$ cat config.mk
export PLATFORM = asap7
export DESIGN_NAME = input_filter_image
export DESIGN_NICKNAME = d
export VERILOG_FILES = /design/src/rtl/input_filter_image.sv
export SDC_FILE = /design/constraint.sdc
export NUM_CORES = 1
export LEC_CHECK = 0
export BUFFER_PORTS_ARGS = -buffer_cell BUFx3_ASAP7_75t_R
export CORE_MARGIN = 2
export CORE_UTILIZATION = 50
export CORNER = TC
export CTS_BUF_LIST = BUFx16f_ASAP7_75t_R
export DETAILED_ROUTE_END_ITERATION = 6
export PLACE_DENSITY = 0.74
export SLEW_MARGIN = 20
export SYNTH_ARGS = -nofsm -noshare
export SYNTH_HDL_FRONTEND = slang
export SYNTH_SLANG_ARGS = --single-unit
$ cat constraint.sdc
# times in ps, capacitances in fF
create_clock -name CLK -period 420 [get_ports CLK]
set_clock_uncertainty 10 [all_clocks]
set_input_delay 42 -clock CLK [delete_from_list [all_inputs] [get_ports CLK]]
set_output_delay 42 -clock CLK [all_outputs]
set_load 0.5 [all_outputs]
$ cat src/rtl/input_filter_image.sv
// rtl/input_filter_image.sv - input synchroniser, debounce filter and snapshot image with serial readout
// Optional active-low channel support via `define INPUT_INVERT_EN (adds INV port).
module input_filter_image #(
    parameter int N_IN      = 16,
    parameter int A_W       = 4,
    parameter int PRESC_DIV = 100,
    parameter int FILT_LEN  = 4
) (
    input  logic            CLK,
    input  logic            CLR,
    input  logic [N_IN-1:0] RAW,
`ifdef INPUT_INVERT_EN
    input  logic [N_IN-1:0] INV,
`endif
    input  logic            SNAP,
    output logic            SNAP_ACK,
    input  logic [A_W-1:0]  ADDR,
    output logic            BIT_OUT,
    output logic [N_IN-1:0] IMAGE,
    output logic [N_IN-1:0] STABLE,
    output logic            CHG
);

    localparam int FILT_W = 4;
    localparam int IW     = ((1 << A_W) > N_IN) ? (1 << A_W) : N_IN;

    logic [N_IN-1:0]              sync1_q, sync1_d;
    logic [N_IN-1:0]              sync2_q, sync2_d;
    logic [15:0]                  presc_q, presc_d;
    logic [N_IN-1:0][FILT_W-1:0]  cnt_q, cnt_d;
    logic [N_IN-1:0]              stable_q, stable_d;
    logic [N_IN-1:0]              image_q, image_d;
    logic                         bit_q, bit_d;
    logic                         ack_q, ack_d;
    logic                         chg_q, chg_d;

    logic [N_IN-1:0]              filt_in;
    logic                         tick;
    logic [IW-1:0]                img_ext;

    always_comb begin
`ifdef INPUT_INVERT_EN
        filt_in = sync2_q ^ INV;
`else
        filt_in = sync2_q;
`endif
        sync1_d  = RAW;
        sync2_d  = sync1_q;
        tick     = (presc_q == 16'(PRESC_DIV - 1));
        presc_d  = tick ? 16'd0 : presc_q + 16'd1;
        stable_d = stable_q;
        cnt_d    = cnt_q;

        // A new level is accepted only after FILT_LEN consecutive mismatching ticks.
        if (tick) begin
            for (int i = 0; i < N_IN; i++) begin
                if (filt_in[i] == stable_q[i]) begin
                    cnt_d[i] = '0;
                end else if (cnt_q[i] == FILT_W'(FILT_LEN - 1)) begin
                    stable_d[i] = filt_in[i];
                    cnt_d[i]    = '0;
                end else begin
                    cnt_d[i] = cnt_q[i] + FILT_W'(1);
                end
            end
        end

        image_d = SNAP ? stable_q : image_q;
        ack_d   = SNAP;
        // A toggle in the snapshot cycle keeps CHG set.
        if (stable_d != stable_q) begin
            chg_d = 1'b1;
        end else if (SNAP) begin
            chg_d = 1'b0;
        end else begin
            chg_d = chg_q;
        end

        img_ext = IW'(image_q);
        bit_d   = (int'(ADDR) < N_IN) ? img_ext[ADDR] : 1'b0;
    end

    always_ff @(posedge CLK) begin
        if (CLR) begin
            sync1_q  <= '0;
            sync2_q  <= '0;
            presc_q  <= '0;
            cnt_q    <= '0;
            stable_q <= '0;
            image_q  <= '0;
            bit_q    <= 1'b0;
            ack_q    <= 1'b0;
            chg_q    <= 1'b0;
        end else begin
            sync1_q  <= sync1_d;
            sync2_q  <= sync2_d;
            presc_q  <= presc_d;
            cnt_q    <= cnt_d;
            stable_q <= stable_d;
            image_q  <= image_d;
            bit_q    <= bit_d;
            ack_q    <= ack_d;
            chg_q    <= chg_d;
        end
    end

    assign SNAP_ACK = ack_q;
    assign BIT_OUT  = bit_q;
    assign IMAGE    = image_q;
    assign STABLE   = stable_q;
    assign CHG      = chg_q;

endmodule

$ cat asap7_excerpts/config.mk
# Some lines of asap7/config.mk
# The design's config.mk overrides what is set with ?=.
export DONT_USE_CELLS          = *x1p*_ASAP7* *xp*_ASAP7*
export DONT_USE_CELLS          += SDF* ICG*
export PLACE_DENSITY ?= 0.60
export MIN_ROUTING_LAYER       ?= M2
export MIN_CLK_ROUTING_LAYER   ?= M4
export MAX_ROUTING_LAYER       ?= M7
$ cat asap7_excerpts/tech.lef
# Some lines of asap7/lef/asap7_tech_1x_201209.lef
LAYER M1
  TYPE ROUTING ;
  DIRECTION VERTICAL ;
  PITCH 0.036 ;
  WIDTH 0.018 ;
END M1
LAYER M2
  TYPE ROUTING ;
  DIRECTION HORIZONTAL ;
  WIDTH 0.018 ;
  PITCH 0.045 0.036 ;
END M2
LAYER M3
  TYPE ROUTING ;
  DIRECTION VERTICAL ;
  PITCH 0.036 ;
  WIDTH 0.018 ;
END M3
LAYER M4
  TYPE ROUTING ;
  DIRECTION HORIZONTAL ;
  PITCH 0.048 ;
  WIDTH 0.024 ;
END M4
LAYER M5
  TYPE ROUTING ;
  DIRECTION VERTICAL ;
  PITCH 0.048 ;
  WIDTH 0.024 ;
END M5
LAYER M6
  TYPE ROUTING ;
  DIRECTION HORIZONTAL ;
  PITCH 0.064 ;
  WIDTH 0.032 ;
END M6
LAYER M7
  TYPE ROUTING ;
  DIRECTION VERTICAL ;
  PITCH 0.064 ;
  WIDTH 0.032 ;
  TYPE ROUTING ;
  DIRECTION VERTICAL ;
END M7
# Some lines of asap7/lef/asap7sc7p5t_28_R_1x_220121a.lef
SITE asap7sc7p5t
  CLASS CORE ;
  SIZE 0.054 BY 0.270 ;
END asap7sc7p5t
$ cat asap7_excerpts/setRC.tcl
# Some lines of asap7/setRC.tcl
# kohm/um and fF/um, for estimates until the routed wires are extracted.
set_layer_rc -layer M2 -resistance 4.62311E-02 -capacitance 1.84542E-01
set_layer_rc -layer M3 -resistance 3.63251E-02 -capacitance 1.53955E-01
set_layer_rc -layer M4 -resistance 2.03083E-02 -capacitance 1.89434E-01
set_layer_rc -layer M5 -resistance 1.93005E-02 -capacitance 1.71593E-01
set_layer_rc -layer M6 -resistance 1.18619E-02 -capacitance 1.76146E-01
set_layer_rc -layer M7 -resistance 1.25311E-02 -capacitance 1.47030E-01
set_wire_rc -signal -resistance 3.23151E-02 -capacitance 1.73323E-01
set_wire_rc -clock -resistance 5.13971E-02 -capacitance 1.44549E-01
$ cat asap7_excerpts/cells.lib
/* Excerpt of the cell library that the flow read, with its values unchanged. Cells: for some kinds
   of gate, the type with the most total area after synthesis (run 1). Some cells of the worst setup
   path after layout (run 1) are included. Some of that path's arcs have their delay table, with
   only the index points near the path's slews and loads. All files have the units and conditions of
   the first. Everything else is left out. */
/* asap7/lib/NLDM/asap7sc7p5t_AO_RVT_TT_nldm_211120.lib.gz */
library (asap7sc7p5t_AO_RVT_TT_nldm_211120) {
  delay_model : table_lookup;
  capacitive_load_unit (1,ff);
  leakage_power_unit : "1pW";
  time_unit : "1ps";
  voltage_unit : "1V";
  input_threshold_pct_fall : 50;
  input_threshold_pct_rise : 50;
  nom_temperature : 25;
  nom_voltage : 0.7;
  output_threshold_pct_fall : 50;
  output_threshold_pct_rise : 50;
  slew_lower_threshold_pct_fall : 10;
  slew_lower_threshold_pct_rise : 10;
  slew_upper_threshold_pct_fall : 90;
  slew_upper_threshold_pct_rise : 90;
  operating_conditions (PVT_0P7V_25C) {
    process : 1;
    temperature : 25;
    voltage : 0.7;
  }
  cell (AOI21x1_ASAP7_75t_R) {
    area : 0.11664;
    leakage_power () {
      value : 126.959;
    }
    pin (Y) {
      direction : output;
      function : "(!A1 * !B) + (!A2 * !B)";
    }
    pin (A1) {
      direction : input;
      capacitance : 1.11252;
    }
    pin (A2) {
      direction : input;
      capacitance : 0.963289;
    }
    pin (B) {
      direction : input;
      capacitance : 1.13437;
    }
  }
}
/* asap7/lib/NLDM/asap7sc7p5t_INVBUF_RVT_TT_nldm_220122.lib.gz */
library (asap7sc7p5t_INVBUF_RVT_TT_nldm_211120) {
  lu_table_template (delay_template_7x7_x1) {
    variable_1 : input_net_transition;
    variable_2 : total_output_net_capacitance;
  }
  cell (BUFx10_ASAP7_75t_R) {
    area : 0.20412;
    pin (Y) {
      direction : output;
      function : "A";
      timing () {
        related_pin : "A";
        timing_sense : positive_unate;
        timing_type : combinational;
        cell_rise (delay_template_7x7_x1) {
          index_1 ("40, 80");
          index_2 ("11.52, 23.04, 46.08");
          values ( \
            "34.4001, 39.7424, 49.6565", \
            "43.2775, 48.8141, 58.7507" \
          );
        }
      }
    }
    pin (A) {
      direction : input;
      capacitance : 1.20694;
    }
  }
}
/* asap7/lib/NLDM/asap7sc7p5t_OA_RVT_TT_nldm_211120.lib.gz */
library (asap7sc7p5t_OA_RVT_TT_nldm_211120) {
  lu_table_template (delay_template_7x7_x1) {
    variable_1 : input_net_transition;
    variable_2 : total_output_net_capacitance;
  }
  cell (OA21x2_ASAP7_75t_R) {
    area : 0.10206;
    leakage_power () {
      value : 177.822;
    }
    pin (Y) {
      direction : output;
      function : "(A1 * B) + (A2 * B)";
      timing () {
        related_pin : "A2";
        timing_sense : positive_unate;
        timing_type : combinational;
        cell_rise (delay_template_7x7_x1) {
          index_1 ("10, 20, 40");
          index_2 ("1.44, 2.88");
          values ( \
            "21.9589, 25.6327", \
            "25.0815, 28.7889", \
            "30.4579, 34.2161" \
          );
        }
      }
    }
    pin (A1) {
      direction : input;
      capacitance : 0.554684;
    }
    pin (A2) {
      direction : input;
      capacitance : 0.584891;
    }
    pin (B) {
      direction : input;
      capacitance : 0.572654;
    }
  }
}
/* asap7/lib/NLDM/asap7sc7p5t_SEQ_RVT_TT_nldm_220123.lib */
library (asap7sc7p5t_SEQ_RVT_TT_nldm_220123) {
  lu_table_template (delay_template_7x7) {
    variable_1 : input_net_transition;
    variable_2 : total_output_net_capacitance;
  }
  cell (DFFHQNx1_ASAP7_75t_R) {
    area : 0.2916;
    leakage_power () {
      value : 229.737;
    }
    pin (QN) {
      direction : output;
      function : "IQN";
      timing () {
        related_pin : "CLK";
        timing_sense : non_unate;
        timing_type : rising_edge;
        cell_rise (delay_template_7x7) {
          index_1 ("10, 20");
          index_2 ("1.44, 2.88, 5.76, 11.52");
          values ( \
            "53.4897, 61.4278, 74.7336, 98.3684", \
            "56.7494, 64.6866, 77.9935, 101.628" \
          );
        }
      }
    }
    pin (CLK) {
      direction : input;
      capacitance : 0.474736;
    }
    pin (D) {
      direction : input;
      capacitance : 0.558822;
    }
    ff (IQN,IQNN) {
      clocked_on : "CLK";
      next_state : "!D";
    }
  }
}
/* asap7/lib/NLDM/asap7sc7p5t_SIMPLE_RVT_TT_nldm_211120.lib.gz */
library (asap7sc7p5t_SIMPLE_RVT_TT_nldm_211120) {
  lu_table_template (delay_template_7x7_x1) {
    variable_1 : input_net_transition;
    variable_2 : total_output_net_capacitance;
  }
  cell (AND4x1_ASAP7_75t_R) {
    area : 0.10206;
    pin (Y) {
      direction : output;
      function : "(A * B * C * D)";
      timing () {
        related_pin : "A";
        timing_sense : positive_unate;
        timing_type : combinational;
        cell_rise (delay_template_7x7_x1) {
          index_1 ("20, 40, 80");
          index_2 ("0.72, 1.44");
          values ( \
            "30.1695, 34.3027", \
            "35.3455, 39.5415", \
            "42.5399, 46.7576" \
          );
        }
      }
    }
    pin (A) {
      direction : input;
      capacitance : 0.59462;
    }
    pin (B) {
      direction : input;
      capacitance : 0.552521;
    }
    pin (C) {
      direction : input;
      capacitance : 0.549304;
    }
    pin (D) {
      direction : input;
      capacitance : 0.567779;
    }
  }
  cell (NAND2x1_ASAP7_75t_R) {
    area : 0.08748;
    leakage_power () {
      value : 91.2355;
    }
    pin (Y) {
      direction : output;
      function : "(!A) + (!B)";
    }
    pin (A) {
      direction : input;
      capacitance : 0.990183;
    }
    pin (B) {
      direction : input;
      capacitance : 0.990331;
    }
  }
}
### Yosys cells after proc, flatten, opt, wreduce, memory -nomap -nowiden

Cells that the tools add are included.

* magnitude comparators: 1
* reductions and logical operators: 2
* add/subtract/negate cells: 17
* equality and inequality tests: 34
* muxes and demuxes: 69

Operators by type and width (count)
* 4-bit two-way mux: 32
* 4-bit by 1-bit adder with 4-bit output, second input constant: 16
* 4-bit by 2-bit equality test with 1-bit output, second input constant: 16
* 1-bit two-way mux: 35
* 16-bit by 1-bit adder with 16-bit output, second input constant: 1
* 1-bit equality test: 16
* 16-bit by 7-bit equality test with 1-bit output, second input constant: 1
* 16-bit two-way mux: 1
* 16-bit != test: 1
* 4-bit by 5-bit < comparator with 1-bit output, second input constant: 1
* 1-bit binary-select mux with 4-bit select: 1
* 2-bit nonzero test: 1
* 2-bit OR reduction: 1

* output and inout bits: 35
* input port bits: 23
* word-level logic and storage cells: 147
* flip-flop bits (word level): 147

### Longest topological paths before layout

Gate-level depths: netlist (run 1).

* depth after elaboration: 6
* gate-level depth with buffers: 7
* gate-level depth less buffers: 5

### Least setup slack after synthesis (run 1)

No wires, ideal clock.

* path type: flip-flop to flip-flop
* start point: register presc_q[0]
* end point: register presc_q[15]
* required time: 395.0 ps
* setup time: 15.0 ps
* data arrival time: 293.3 ps
* slack: 101.7 ps
* clock period less this slack: 318.3 ps
* path buffers: 0
* cell stages (with the launch flop): 6
* cells stage by stage: DFFHQNx1 OR5x1 OR5x1 OR4x1 XOR2x2 AND2x4

* word-level cells in the longest chain between the ends: 2
* elaborated cells between the ends (all ways): 3
* classes of those cells: add/sub (1); eq/ne (1); reduce/logical (1)

Ends and longest elaborated chain
* from (decl): RTL line 29 `logic [15:0] presc_q, presc_d;`
* from (signal assigned): RTL line 97 `presc_q <= presc_d;`
* parallel branches: the longest is 2 deep, another holds 16-bit by 1-bit adder with 16-bit output

Parallel ways; which one is timed is not known.
A chain may end at the register's enable or synchronous reset.

### Worst setup path after layout (run 1)

* start point: register presc_q[12]
* end point: register cnt_q[51] in the netlist's numbering

* word-level cells in the longest chain between the ends: 1

Ends and longest elaborated chain
* 16-bit by 7-bit equality test with 1-bit output: RTL line 49 `tick = (presc_q == 16'(PRESC_DIV - 1));`
* to (signal assigned): RTL line 98 `cnt_q <= cnt_d;`
* to (decl): RTL line 30 `logic [N_IN-1:0][FILT_W-1:0] cnt_q, cnt_d;`

No other way between the ends.

### The excerpt's cells in the synthesized netlist (run 1)

Cells by type
* DFFHQNx1: count 147, area of all instances 42.865 µm²
* NAND2x1: count 64, area of all instances 5.599 µm²
* AOI21x1: count 47, area of all instances 5.482 µm²
* OA21x2: count 50, area of all instances 5.103 µm²
* AND4x1: count 28, area of all instances 2.858 µm²
* types not in the excerpt (25): count 440, area of all instances 40.562 µm²
* all cells: count 776, area of all instances 102.468 µm²

### Slew, load and delay along the final worst setup path (run 1)

Loads are pin plus wire capacitance. Wire resistance can move a delay away from a plain table lookup.

* path type: flip-flop to flip-flop
* launch clock arrival: 59.3 ps

Arc by arc
* DFFHQNx1: timing arc CLK->QN, edges rise->rise, input wire delay 0.0 ps, input slew 11.6 ps, fanout 5, output load 3.58 fF, arc delay 65.1 ps, arrival at the output 124.4 ps
* AND4x1: timing arc A->Y, edges rise->rise, input wire delay 0.2 ps, input slew 43.9 ps, fanout 1, output load 1.04 fF, arc delay 37.9 ps, arrival at the output 162.5 ps
* AND5x2: timing arc E->Y, edges rise->rise, input wire delay 0.1 ps, input slew 17.9 ps, fanout 4, output load 2.98 fF, arc delay 45.8 ps, arrival at the output 208.4 ps
* AND2x2: timing arc B->Y, edges rise->rise, input wire delay 0.4 ps, input slew 23.7 ps, fanout 13, output load 12.26 fF, arc delay 47.7 ps, arrival at the output 256.5 ps
* BUFx10: timing arc A->Y, edges rise->rise, input wire delay 1.3 ps, input slew 61.0 ps, fanout 38, output load 33.44 fF, arc delay 44.6 ps, arrival at the output 302.5 ps
* AND5x1: timing arc C->Y, edges rise->rise, input wire delay 8.5 ps, input slew 49.1 ps, fanout 1, output load 1.14 fF, arc delay 48.2 ps, arrival at the output 359.1 ps
* OA21x2: timing arc A2->Y, edges rise->rise, input wire delay 0.2 ps, input slew 20.2 ps, fanout 1, output load 0.71 fF, arc delay 23.3 ps, arrival at the output 382.6 ps

* data arrival time: 382.6 ps
* required time: 453.9 ps
* slack: 71.3 ps

==> impl_metrics.csv, run 1 <==
group,metric,value,unit
die,initial_core_util,51.2,%
routing,dr.pass1.iters,4,
cells_and_area,final_cell_area,116,um^2
synthesis,avgSynthCellArea,0.132,um^2
sta,post-route-min-period,349,ps
critical_path,cp-startpoint,"presc_q[12]",
grt,overflow,0,
critical_path,rr_startpoint,"presc_q[12]",
routing,drcViolationCount,0,
place,place_congestion,0.539,
place,dp_hpwl,1310,um
die,die-width,18.3,um
critical_path,setup.worst_path.end_class,"flop",
grt,grt_max_degree,47,
place,dpl_cell_area,108,um^2
outcome,outcome,"completed",
synthesis,ys_seq_area_share,41.8,%
die,num_rows,52,
grt,grt_pass1_vias,6502,
flow_run,drv_cap,0,
cells_and_area,fin_nets,859,
grt,grt_pass1_wl,3020,um
power_and_ir_drop,power_leakage,108,nW
cts,cts_buffers,17,
synthesis,synth_ff_type,"DFFHQNx1",
routing,wl_per_cell,1.94,um
critical_path,cp.arrival,383,ps
synthesis,ys_types,30,
cells_and_area,n_fill_cell,904,
die,core,200,um^2
synthesis,synthTopCellsByArea,"DFFHQNx1, NAND2x1, AOI21x1, OA21x2, INVx1",
min_path,worstHoldStart,"RAW[3]",
routing,drt-initial-drc-count,172,
sta,fin_crit_sh,83.0,%
cells_and_area,synthToLayoutAreaGrowth,13.5,%
synthesis,ys_top_cells_by_count,"DFFHQNx1, INVx1, NAND2x1, OA21x2, AOI21x1",
sta,fmax,2.87,GHz
routing,vias,6960,
cts,cts_num_sinks,147,
routing,ant_nets,0,
cells_and_area,fin_util,58.1,%
die,die-area,335,um^2
die,io_pins,58,
sta,maxSlewHeadroom,43.8,%
synthesis,yosys.area.top_type_share,41.8,%
cts,root_buffer,"BUFx16f",
min_path,hold_depth,3,
die,die_h,18.3,um
grt,use_m4,2.24,%
sta,timing.final.ws_setup,71.3,ps
sta,tns,0,ps
place,place_inst,905,
grt,gr-usage-m3,13.5,%
routing,via_per_inst,7.31,
power_and_ir_drop,power,0.964,mW
place,pre_cts_slack,77.0,ps
cells_and_area,diodes,0,
grt,busiest_layer,"M2",
synthesis,yosysTopAreaCell,"DFFHQNx1",
power_and_ir_drop,cellPowerDensity,8290,mW/mm^2
synthesis,yosys_register_bits,147,
sta,holdWs,5.75,ps
cts,clk_path_buf_depth,2,
cells_and_area,drive_gt1_share,30.0,%
cts,cts_setup_buffers,0,
critical_path,critical_path_class,"flop to flop",
sta,rsz0062_at_grt,"false",
grt,use_m2,15.0,%
synthesis,synthArstFlopShare,0,%
cells_and_area,layout.cells.non_filler,952,
synthesis,postSynthCellCount,776,
synthesis,netlist_area,102,um^2
sta,worst_pin_slew,180,ps
synthesis,synthesis.nets,799,
cts,clkLatencyLatePin,61,ps
place,portBuffers,57,
critical_path,startpoint_type,"flop",
cts,cts_htree_levels,4,
critical_path,r2r_cells,6,
synthesis,synth_most_common_cell,"DFFHQNx1",
critical_path,cp_max_fo,38,
sta,final-setup-viol-count,0,
grt,track_usage,6.65,%
sta,finalHoldViolCount,0,
cts,clkTransAtPathRegs,12,ps
min_path,hp-class,"input pin to flop",
critical_path,required,454,ps
cts,cts_tree,"built",
synthesis,yosysWarnings,1,
sta,maxSlewViolCount,0,
routing,totalWireLength,1850,um
power_and_ir_drop,ir_drop,4.52,mV
[registers in the layout, summed over array words and instances (netlist names)]
| name | cells |
|---|---|
| cnt_q | 64 |
| presc_q | 16 |
| CHG | 1 |
| STABLE | 16 |
| SNAP_ACK | 1 |
| IMAGE | 16 |
| sync1_q | 16 |
| filt_in | 16 |
| BIT_OUT | 1 |
[power breakdown]
| group | leakage, nW | total, mW | switching [mW] | internal [mW] |
|---|---|---|---|---|
| clock | 10.0 | 0.483 | 0.182 | 0.301 |
| combinational | 65.7 | 0.0514 | 0.0259 | 0.0254 |
| sequential | 32.5 | 0.430 | 0.00501 | 0.425 |
| total | 108 | 0.964 | 0.213 | 0.751 |
[kinds of logic after synthesis]
kind of cell / count (synthesis) / synth area share [%]
compound gates: 192 / 21.7
xor+xnor: 23 / 3.60
buf+inv: 135 / 7.00
flops: 147 / 41.8
simple gates: 279 / 25.9
[worst max-delay path: stages (launching register included)]
cell and delay (ps):
DFFHQNx1 65, AND4x1 38, AND5x2 46, AND2x2 48, BUFx10 45, AND5x1 48
OA21x2 23
[routing by layer]
layer | wire length [um] | vias to the layer above
M7 | 0 | -
M6 | 0 | 0
M5 | 37 | 0
M4 | 134 | 44
M3 | 921 | 339
M2 | 753 | 3760
M1 | - | 2817
[placed cells by master, fill, tap and decap left out, types with 8 or more instances in the layout]
| master | Yosys | final |
|---|---|---|
| AND3x1 | 33 | 33 |
| AOI211x1 | 23 | 23 |
| OA211x2 | 26 | 26 |
| OR4x1 | 22 | 22 |
| BUFx2 | 32 | 16 |
| BUFx3 | 6 | 59 |
| NAND2x1 | 64 | 64 |
| OA21x2 | 50 | 50 |
| AND2x2 | 19 | 19 |
| OR2x2 | 20 | 20 |
| OR3x1 | 24 | 24 |
| INVx2 | 0 | 8 |
| DFFHQNx1 | 147 | 147 |
| XOR2x2 | 19 | 19 |
| AO21x1 | 37 | 37 |
| BUFx16f | 0 | 18 |
| INVx1 | 96 | 95 |
| NOR2x1 | 36 | 36 |
| AND4x1 | 28 | 28 |
| AND5x1 | 19 | 19 |
| AOI21x1 | 47 | 47 |
[final timing paths]
path / endpoint / slack, ps
max reg2reg: cnt_q[51] / 71
min: sync1_q[3] / 6
max: cnt_q[51] / 71
min reg2reg: filt_in[13] / 36
[timing repair]
item | CTS | global route
endpoints found under the hold margin | 16 | 0
resized for setup | 0 | 0
hold buffers | 16 | 0
[area by class of cell]
type / count / area [um^2] / area share [%]
inverters: 96 / 4.21 / 3.62
repair buffers: 80 / 7.12 / 6.12
clock buffers: 18 / 5.77 / 4.97
clock inverters: 13 / 0.846 / 0.727
flip-flops and latches: 147 / 42.9 / 36.9
multi-input cells: 494 / 52.4 / 45.1
well taps: 104 / 3.03 / 2.61
Power figures use the tool's default switching activity.
==> run 2, diff against run 1 <==
--- a/config.mk
+++ b/config.mk
@@ -11,7 +11,7 @@
 export CORNER = TC
 export CTS_BUF_LIST = BUFx16f_ASAP7_75t_R
 export DETAILED_ROUTE_END_ITERATION = 6
-export PLACE_DENSITY = 0.74
+export PLACE_DENSITY = 0.77
 export SLEW_MARGIN = 20
 export SYNTH_ARGS = -nofsm -noshare
 export SYNTH_HDL_FRONTEND = slang
==> constraint.sdc (replaced) <==
# times in ps, capacitances in fF
create_clock -name CLK -period 300 [get_ports CLK]
set_clock_uncertainty 10 [all_clocks]
set_input_delay 30 -clock CLK [delete_from_list [all_inputs] [get_ports CLK]]
set_output_delay 30 -clock CLK [all_outputs]
set_load 0.5 [all_outputs]
==> impl_metrics.csv, run 2 (synthesized netlist as in run 1, its figures left out) <==
group,metric,value,unit
critical_path,cp-startpoint,"presc_q[15]",
cells_and_area,synthToLayoutAreaGrowth,18.2,%
cts,root_buffer,"BUFx16f",
place,dpl_cell_area,111,um^2
power_and_ir_drop,seqPwrFrac,43.1,%
power_and_ir_drop,sw_frac_of_total,23.3,%
cells_and_area,n_fill_cell,971,
routing,wirelength_m2,790,um
critical_path,critical_path_class,"flop to flop",
place,portBuffers,57,
critical_path,reg2reg_slack,-0.07,ps
sta,holdWs,10.9,ps
outcome,violations,"negative setup slack",
routing,wl_per_cell,1.84,um
sta,finalHoldViolCount,0,
place,pre_cts_slack,0.528,ps
die,core,200,um^2
routing,m3_length,874,um
sta,maxSlewHeadroom,40.7,%
die,die-width,18.3,um
cells_and_area,layout.cells.non_filler,999,
power_and_ir_drop,power_leakage,117,nW
routing,ant_nets,0,
power_and_ir_drop,power,1.39,mW
min_path,worstHoldStart,"RAW[14]",
grt,grt_max_degree,60,
power_and_ir_drop,p_int,1.07,mW
cts,cts_tree,"built",
sta,maxSlewViolCount,0,
cells_and_area,fin_util,60.5,%
critical_path,cp_max_fo,16,
power_and_ir_drop,combPwrFrac,5.7,%
routing,via_per_inst,7.07,
power_and_ir_drop,cellPowerDensity,11500,mW/mm^2
routing,drcViolationCount,0,
critical_path,r2r_cells,7,
critical_path,timing.rr.end,"cnt_q[38]",
routing,drt-initial-drc-count,143,
cts,clkTransAtPathRegs,12,ps
cts,clk_path_buf_depth,2,
cts,cts_htree_levels,4,
cts,clkLatencyLatePin,61,ps
cells_and_area,diodes,0,
cells_and_area,drive_gt1_share,33.7,%
grt,track_usage,6.50,%
critical_path,setup.worst_path.end_class,"flop",
sta,rsz0062_at_grt,"true",
sta,final-setup-viol-count,1,
place,dp_hpwl,1240,um
routing,m4WireLength,136,um
critical_path,startpoint_type,"flop",
grt,grt_pass1_vias,6451,
sta,worst_pin_slew,190,ps
sta,post-route-min-period,300,ps
critical_path,crit_end,"cnt_q[38]",
flow_run,drv_cap,0,
cts,cts_num_sinks,147,
die,io_pins,58,
routing,vias,7063,
cells_and_area,final_common_cell,"DFFHQNx1",
routing,dr.pass1.iters,4,
cells_and_area,fin_nets,905,
power_and_ir_drop,switching_power,0.324,mW
die,die-area,335,um^2
sta,timing.final.ws_setup,-0.0684,ps
place,place_congestion,0.538,
routing,totalWireLength,1840,um
cts,cts_buffers,17,
grt,overflow,0,
place,place_inst,931,
cells_and_area,final_cell_area,121,um^2
critical_path,required,328,ps
outcome,outcome,"finished, violations left",
cells_and_area,largest_reg_flops,64,
critical_path,cp.arrival,328,ps
cells_and_area,final_cell_mix,"DFFHQNx1, INVx1, BUFx3",
sta,fin_crit_sh,100,%
power_and_ir_drop,ir_drop,6.45,mV
sta,tns,-0.0684,ps
critical_path,rr_startpoint,"presc_q[15]",
sta,fmax,3.33,GHz
die,num_rows,52,
grt,grt_pass1_wl,2980,um
die,initial_core_util,51.2,%
min_path,hp-class,"input pin to flop",
cells_and_area,regMostFlops,"cnt_q",
power_and_ir_drop,pwr-share-clk,51.1,%
die,die_h,18.3,um
run 2: changes by cell type in the layout (fill, tap and decap cells not counted), moves of 2 or more:
cell	delta
BUFx3	+23
BUFx2	+18
INVx2	-5
INVx5	+4
BUFx6f	+3
INVx6	+2
run 2: repair_timing:
action,4_1_cts,5_1_grt
endpoints found under the setup margin,1,21
setup buffers,0,1
hold endpoints to repair,17,0
hold buffers,33,0
pin swaps,1,1
gates cloned,0,2
gates resized for setup,0,4
run 2: critical path, stage by stage (launching register included):
cell	delay, ps
DFFHQNx1	54
AND4x1	33
AND5x2	43
BUFx3	23
NAND2x2	15
BUFx10	31
OR5x1	49
AOI21x1	14
run 2: final cells by class:
cell class              instances  area [um^2]  area share [%]
clock inverters                14         1.47            1.22
well taps                     104         3.03            2.50
flip-flops and latches        147         42.9            35.4
inverters                      96         4.21            3.48
repair buffers                126         11.2            9.28
multi-input cells             494         52.5            43.4
clock buffers                  18         5.77            4.77
run 2: metal layers:
| layer | vias up | part of all wire, % | global-route usage, % |
|---|---|---|---|
| M6 | 0 | 0 | 0 |
| M2 | 3844 | 43 | 15.8 |
| M3 | 276 | 48 | 12.3 |
| M4 | 33 | 7.4 | 2.01 |
| M5 | 0 | 2.0 | 1.67 |
| M7 | - | 0 | 0 |
| M1 | 2910 | - | - |
run 2: power by group through the flow:
| stage | combinational (mW) | clock (mW) | sequential, mW |
|---|---|---|---|
| after floorplan | 0.0532 | 0 | 0.616 |
| after global placement | 0.0719 | 0 | 0.616 |
| after detailed placement | 0.0721 | 0 | 0.616 |
| after CTS | 0.0797 | 0.718 | 0.601 |
| after global routing | 0.0840 | 0.737 | 0.600 |
| final | 0.0795 | 0.712 | 0.601 |
run 2: worst min-delay path by stage:
stage / end / depth (start not counted) / slack [ps]
6_report: sync1_q[14] / 4 / 11
2_1_floorplan: sync1_q[0] / 1 / 26
3_3_place_gp: filt_in[14] / 1 / 39
4_1_cts: sync1_q[14] / 4 / 8
5_1_grt: sync1_q[5] / 4 / 10
3_5_place_dp: filt_in[14] / 1 / 39
==> run 3, diff against run 2 <==
--- a/config.mk
+++ b/config.mk
@@ -7,11 +7,12 @@
 export LEC_CHECK = 0
 export BUFFER_PORTS_ARGS = -buffer_cell BUFx3_ASAP7_75t_R
 export CORE_MARGIN = 2
-export CORE_UTILIZATION = 50
+export CORE_UTILIZATION = 34
 export CORNER = TC
 export CTS_BUF_LIST = BUFx16f_ASAP7_75t_R
 export DETAILED_ROUTE_END_ITERATION = 6
-export PLACE_DENSITY = 0.77
+export PLACE_DENSITY = 0.58
+export SKIP_LAST_GASP = 1
 export SLEW_MARGIN = 20
 export SYNTH_ARGS = -nofsm -noshare
 export SYNTH_HDL_FRONTEND = slang
==> impl_metrics.csv, run 3 (synthesized netlist as in run 1, its figures left out) <==
group,metric,value,unit
routing,wirelength_m2,908,um
critical_path,cp_cell_sequence,"AND4x1, AND5x2, AND2x4, BUFx10, AND5x1, OA21x2",
critical_path,cp_num_buf_inv,1,
critical_path,required,336,ps
grt,overflow,0,
cts,clkTransAtPathRegs,13,ps
critical_path,cpPeakStageDelay,54,ps
power_and_ir_drop,ir_drop,5.24,mV
routing,totalWireLength,1950,um
sta,post-route-min-period,293,ps
grt,track_usage,5.21,%
grt,grt_max_degree,60,
die,die_h,21.4,um
sta,maxSlewHeadroom,54.7,%
power_and_ir_drop,pwr-share-clk,53.4,%
critical_path,setup.worst_path.end_class,"flop",
grt,grt_pass1_wl,3120,um
power_and_ir_drop,power,1.46,mW
routing,vias,7049,
cells_and_area,layout.cells.non_filler,1021,
die,core,294,um^2
place,portBuffers,57,
power_and_ir_drop,p_int,1.14,mW
sta,fin_crit_sh,97.6,%
cells_and_area,synthToLayoutAreaGrowth,19.5,%
die,die-width,21.4,um
power_and_ir_drop,combPwrFrac,5.4,%
flow_run,drv_cap,0,
cells_and_area,regMostFlops,"cnt_q",
power_and_ir_drop,power_leakage,119,nW
cts,cts_num_sinks,147,
routing,wl_per_cell,1.90,um
sta,rsz0062_at_grt,"true",
power_and_ir_drop,seqPwrFrac,41.2,%
cts,clk_path_buf_depth,2,
cells_and_area,diodes,0,
grt,grt_pass1_vias,6406,
cts,cts_htree_levels,4,
power_and_ir_drop,switching_power,0.314,mW
sta,fmax,3.41,GHz
cells_and_area,largest_reg_flops,64,
cts,clkLatencyLatePin,62,ps
critical_path,cp-startpoint,"presc_q[14]",
critical_path,startpoint_type,"flop",
routing,drcViolationCount,0,
critical_path,cp_max_fo,28,
place,dpl_cell_area,112,um^2
sta,maxSlewViolCount,0,
routing,ant_nets,0,
cells_and_area,fin_util,41.6,%
critical_path,rr_startpoint,"presc_q[14]",
sta,finalHoldViolCount,0,
routing,via_per_inst,6.90,
power_and_ir_drop,cellPowerDensity,11900,mW/mm^2
power_and_ir_drop,sw_frac_of_total,21.5,%
sta,worst_pin_slew,145,ps
cts,cts_tree,"built",
cts,root_buffer,"BUFx16f",
critical_path,slowest_stage,"DFFHQNx1",
routing,m4WireLength,116,um
min_path,worstHoldStart,"RAW[8]",
routing,dr.pass1.iters,4,
place,pre_cts_slack,-2.19,ps
die,initial_core_util,34.9,%
sta,timing.final.ws_setup,7.14,ps
cts,cts_setup_buffers,0,
critical_path,cp.arrival,328,ps
cells_and_area,final_cell_mix,"DFFHQNx1, INVx1, BUFx3",
routing,m3_length,871,um
place,place_inst,956,
die,die-area,456,um^2
outcome,outcome,"completed",
routing,drt-initial-drc-count,151,
cells_and_area,drive_gt1_share,33.5,%
cells_and_area,final_cell_area,122,um^2
die,num_rows,63,
cells_and_area,final_common_cell,"DFFHQNx1",
sta,holdWs,9.78,ps
place,place_congestion,0.531,
place,dp_hpwl,1360,um
sta,tns,0,ps
critical_path,critPathTopFamily,"simple AND/OR/NAND/NOR gates",
critical_path,critical_path_class,"flop to flop",
die,io_pins,58,
cts,cts_buffers,17,
cells_and_area,fin_nets,906,
min_path,hp-class,"input pin to flop",
sta,final-setup-viol-count,0,
run 3: cell types whose count changed in the layout (fill, tap and decap cells not counted), sizes merged:
| cell | delta |
|---|---|
| BUF | +5 |
| CKINVDC | -1 |
| INV | -4 |
run 3: path summary, 6_finish.rpt:
kind | endpoint | slack, ps | depth (start not counted)
setup / recovery | cnt_q[23] | 7 | 6
hold / removal | sync1_q[8] | 10 | 4
setup reg to reg | cnt_q[23] | 7 | 6
hold reg to reg | filt_in[7] | 35 | 1
run 3: tightest hold or removal path, stage by stage:
cell and delay (ps):
BUFx2 15, BUFx3 16, BUFx2 17, AND2x2 17
run 3: power groups by stage:
stage | Combinational (mW) | Clock (mW) | Sequential (mW)
after global placement | 0.0718 | 0 | 0.616
after global routing | 0.0833 | 0.810 | 0.600
after floorplan | 0.0532 | 0 | 0.616
final | 0.0782 | 0.780 | 0.601
after CTS | 0.0793 | 0.789 | 0.601
after detailed placement | 0.0719 | 0 | 0.616
run 3: routing by layer:
| layer | track usage, % | part of all wire [%] |
|---|---|---|
| M2 | 13.0 | 47 |
| M3 | 9.36 | 45 |
| M4 | 1.50 | 6.0 |
| M5 | 1.61 | 2.5 |
| M6 | 0 | 0 |
| M7 | 0 | 0 |
run 3: cell type report:
cell class	count	area, um^2
fillers	1421	172
multi-input cells	494	52.5
flip-flops and latches	147	42.9
repair buffers	127	11.4
clock buffers	22	7.06
inverters	96	4.21
well taps	126	3.67
clock inverters	9	0.671
run 3: timing repair:
action | 4_1_cts | 5_1_grt
endpoints found under the setup margin | 3 | 28
hold buffers | 33 | 0
pin swaps | 0 | 1
hold endpoints to repair | 17 | 0
gates cloned | 0 | 1
gates resized for setup | 1 | 3
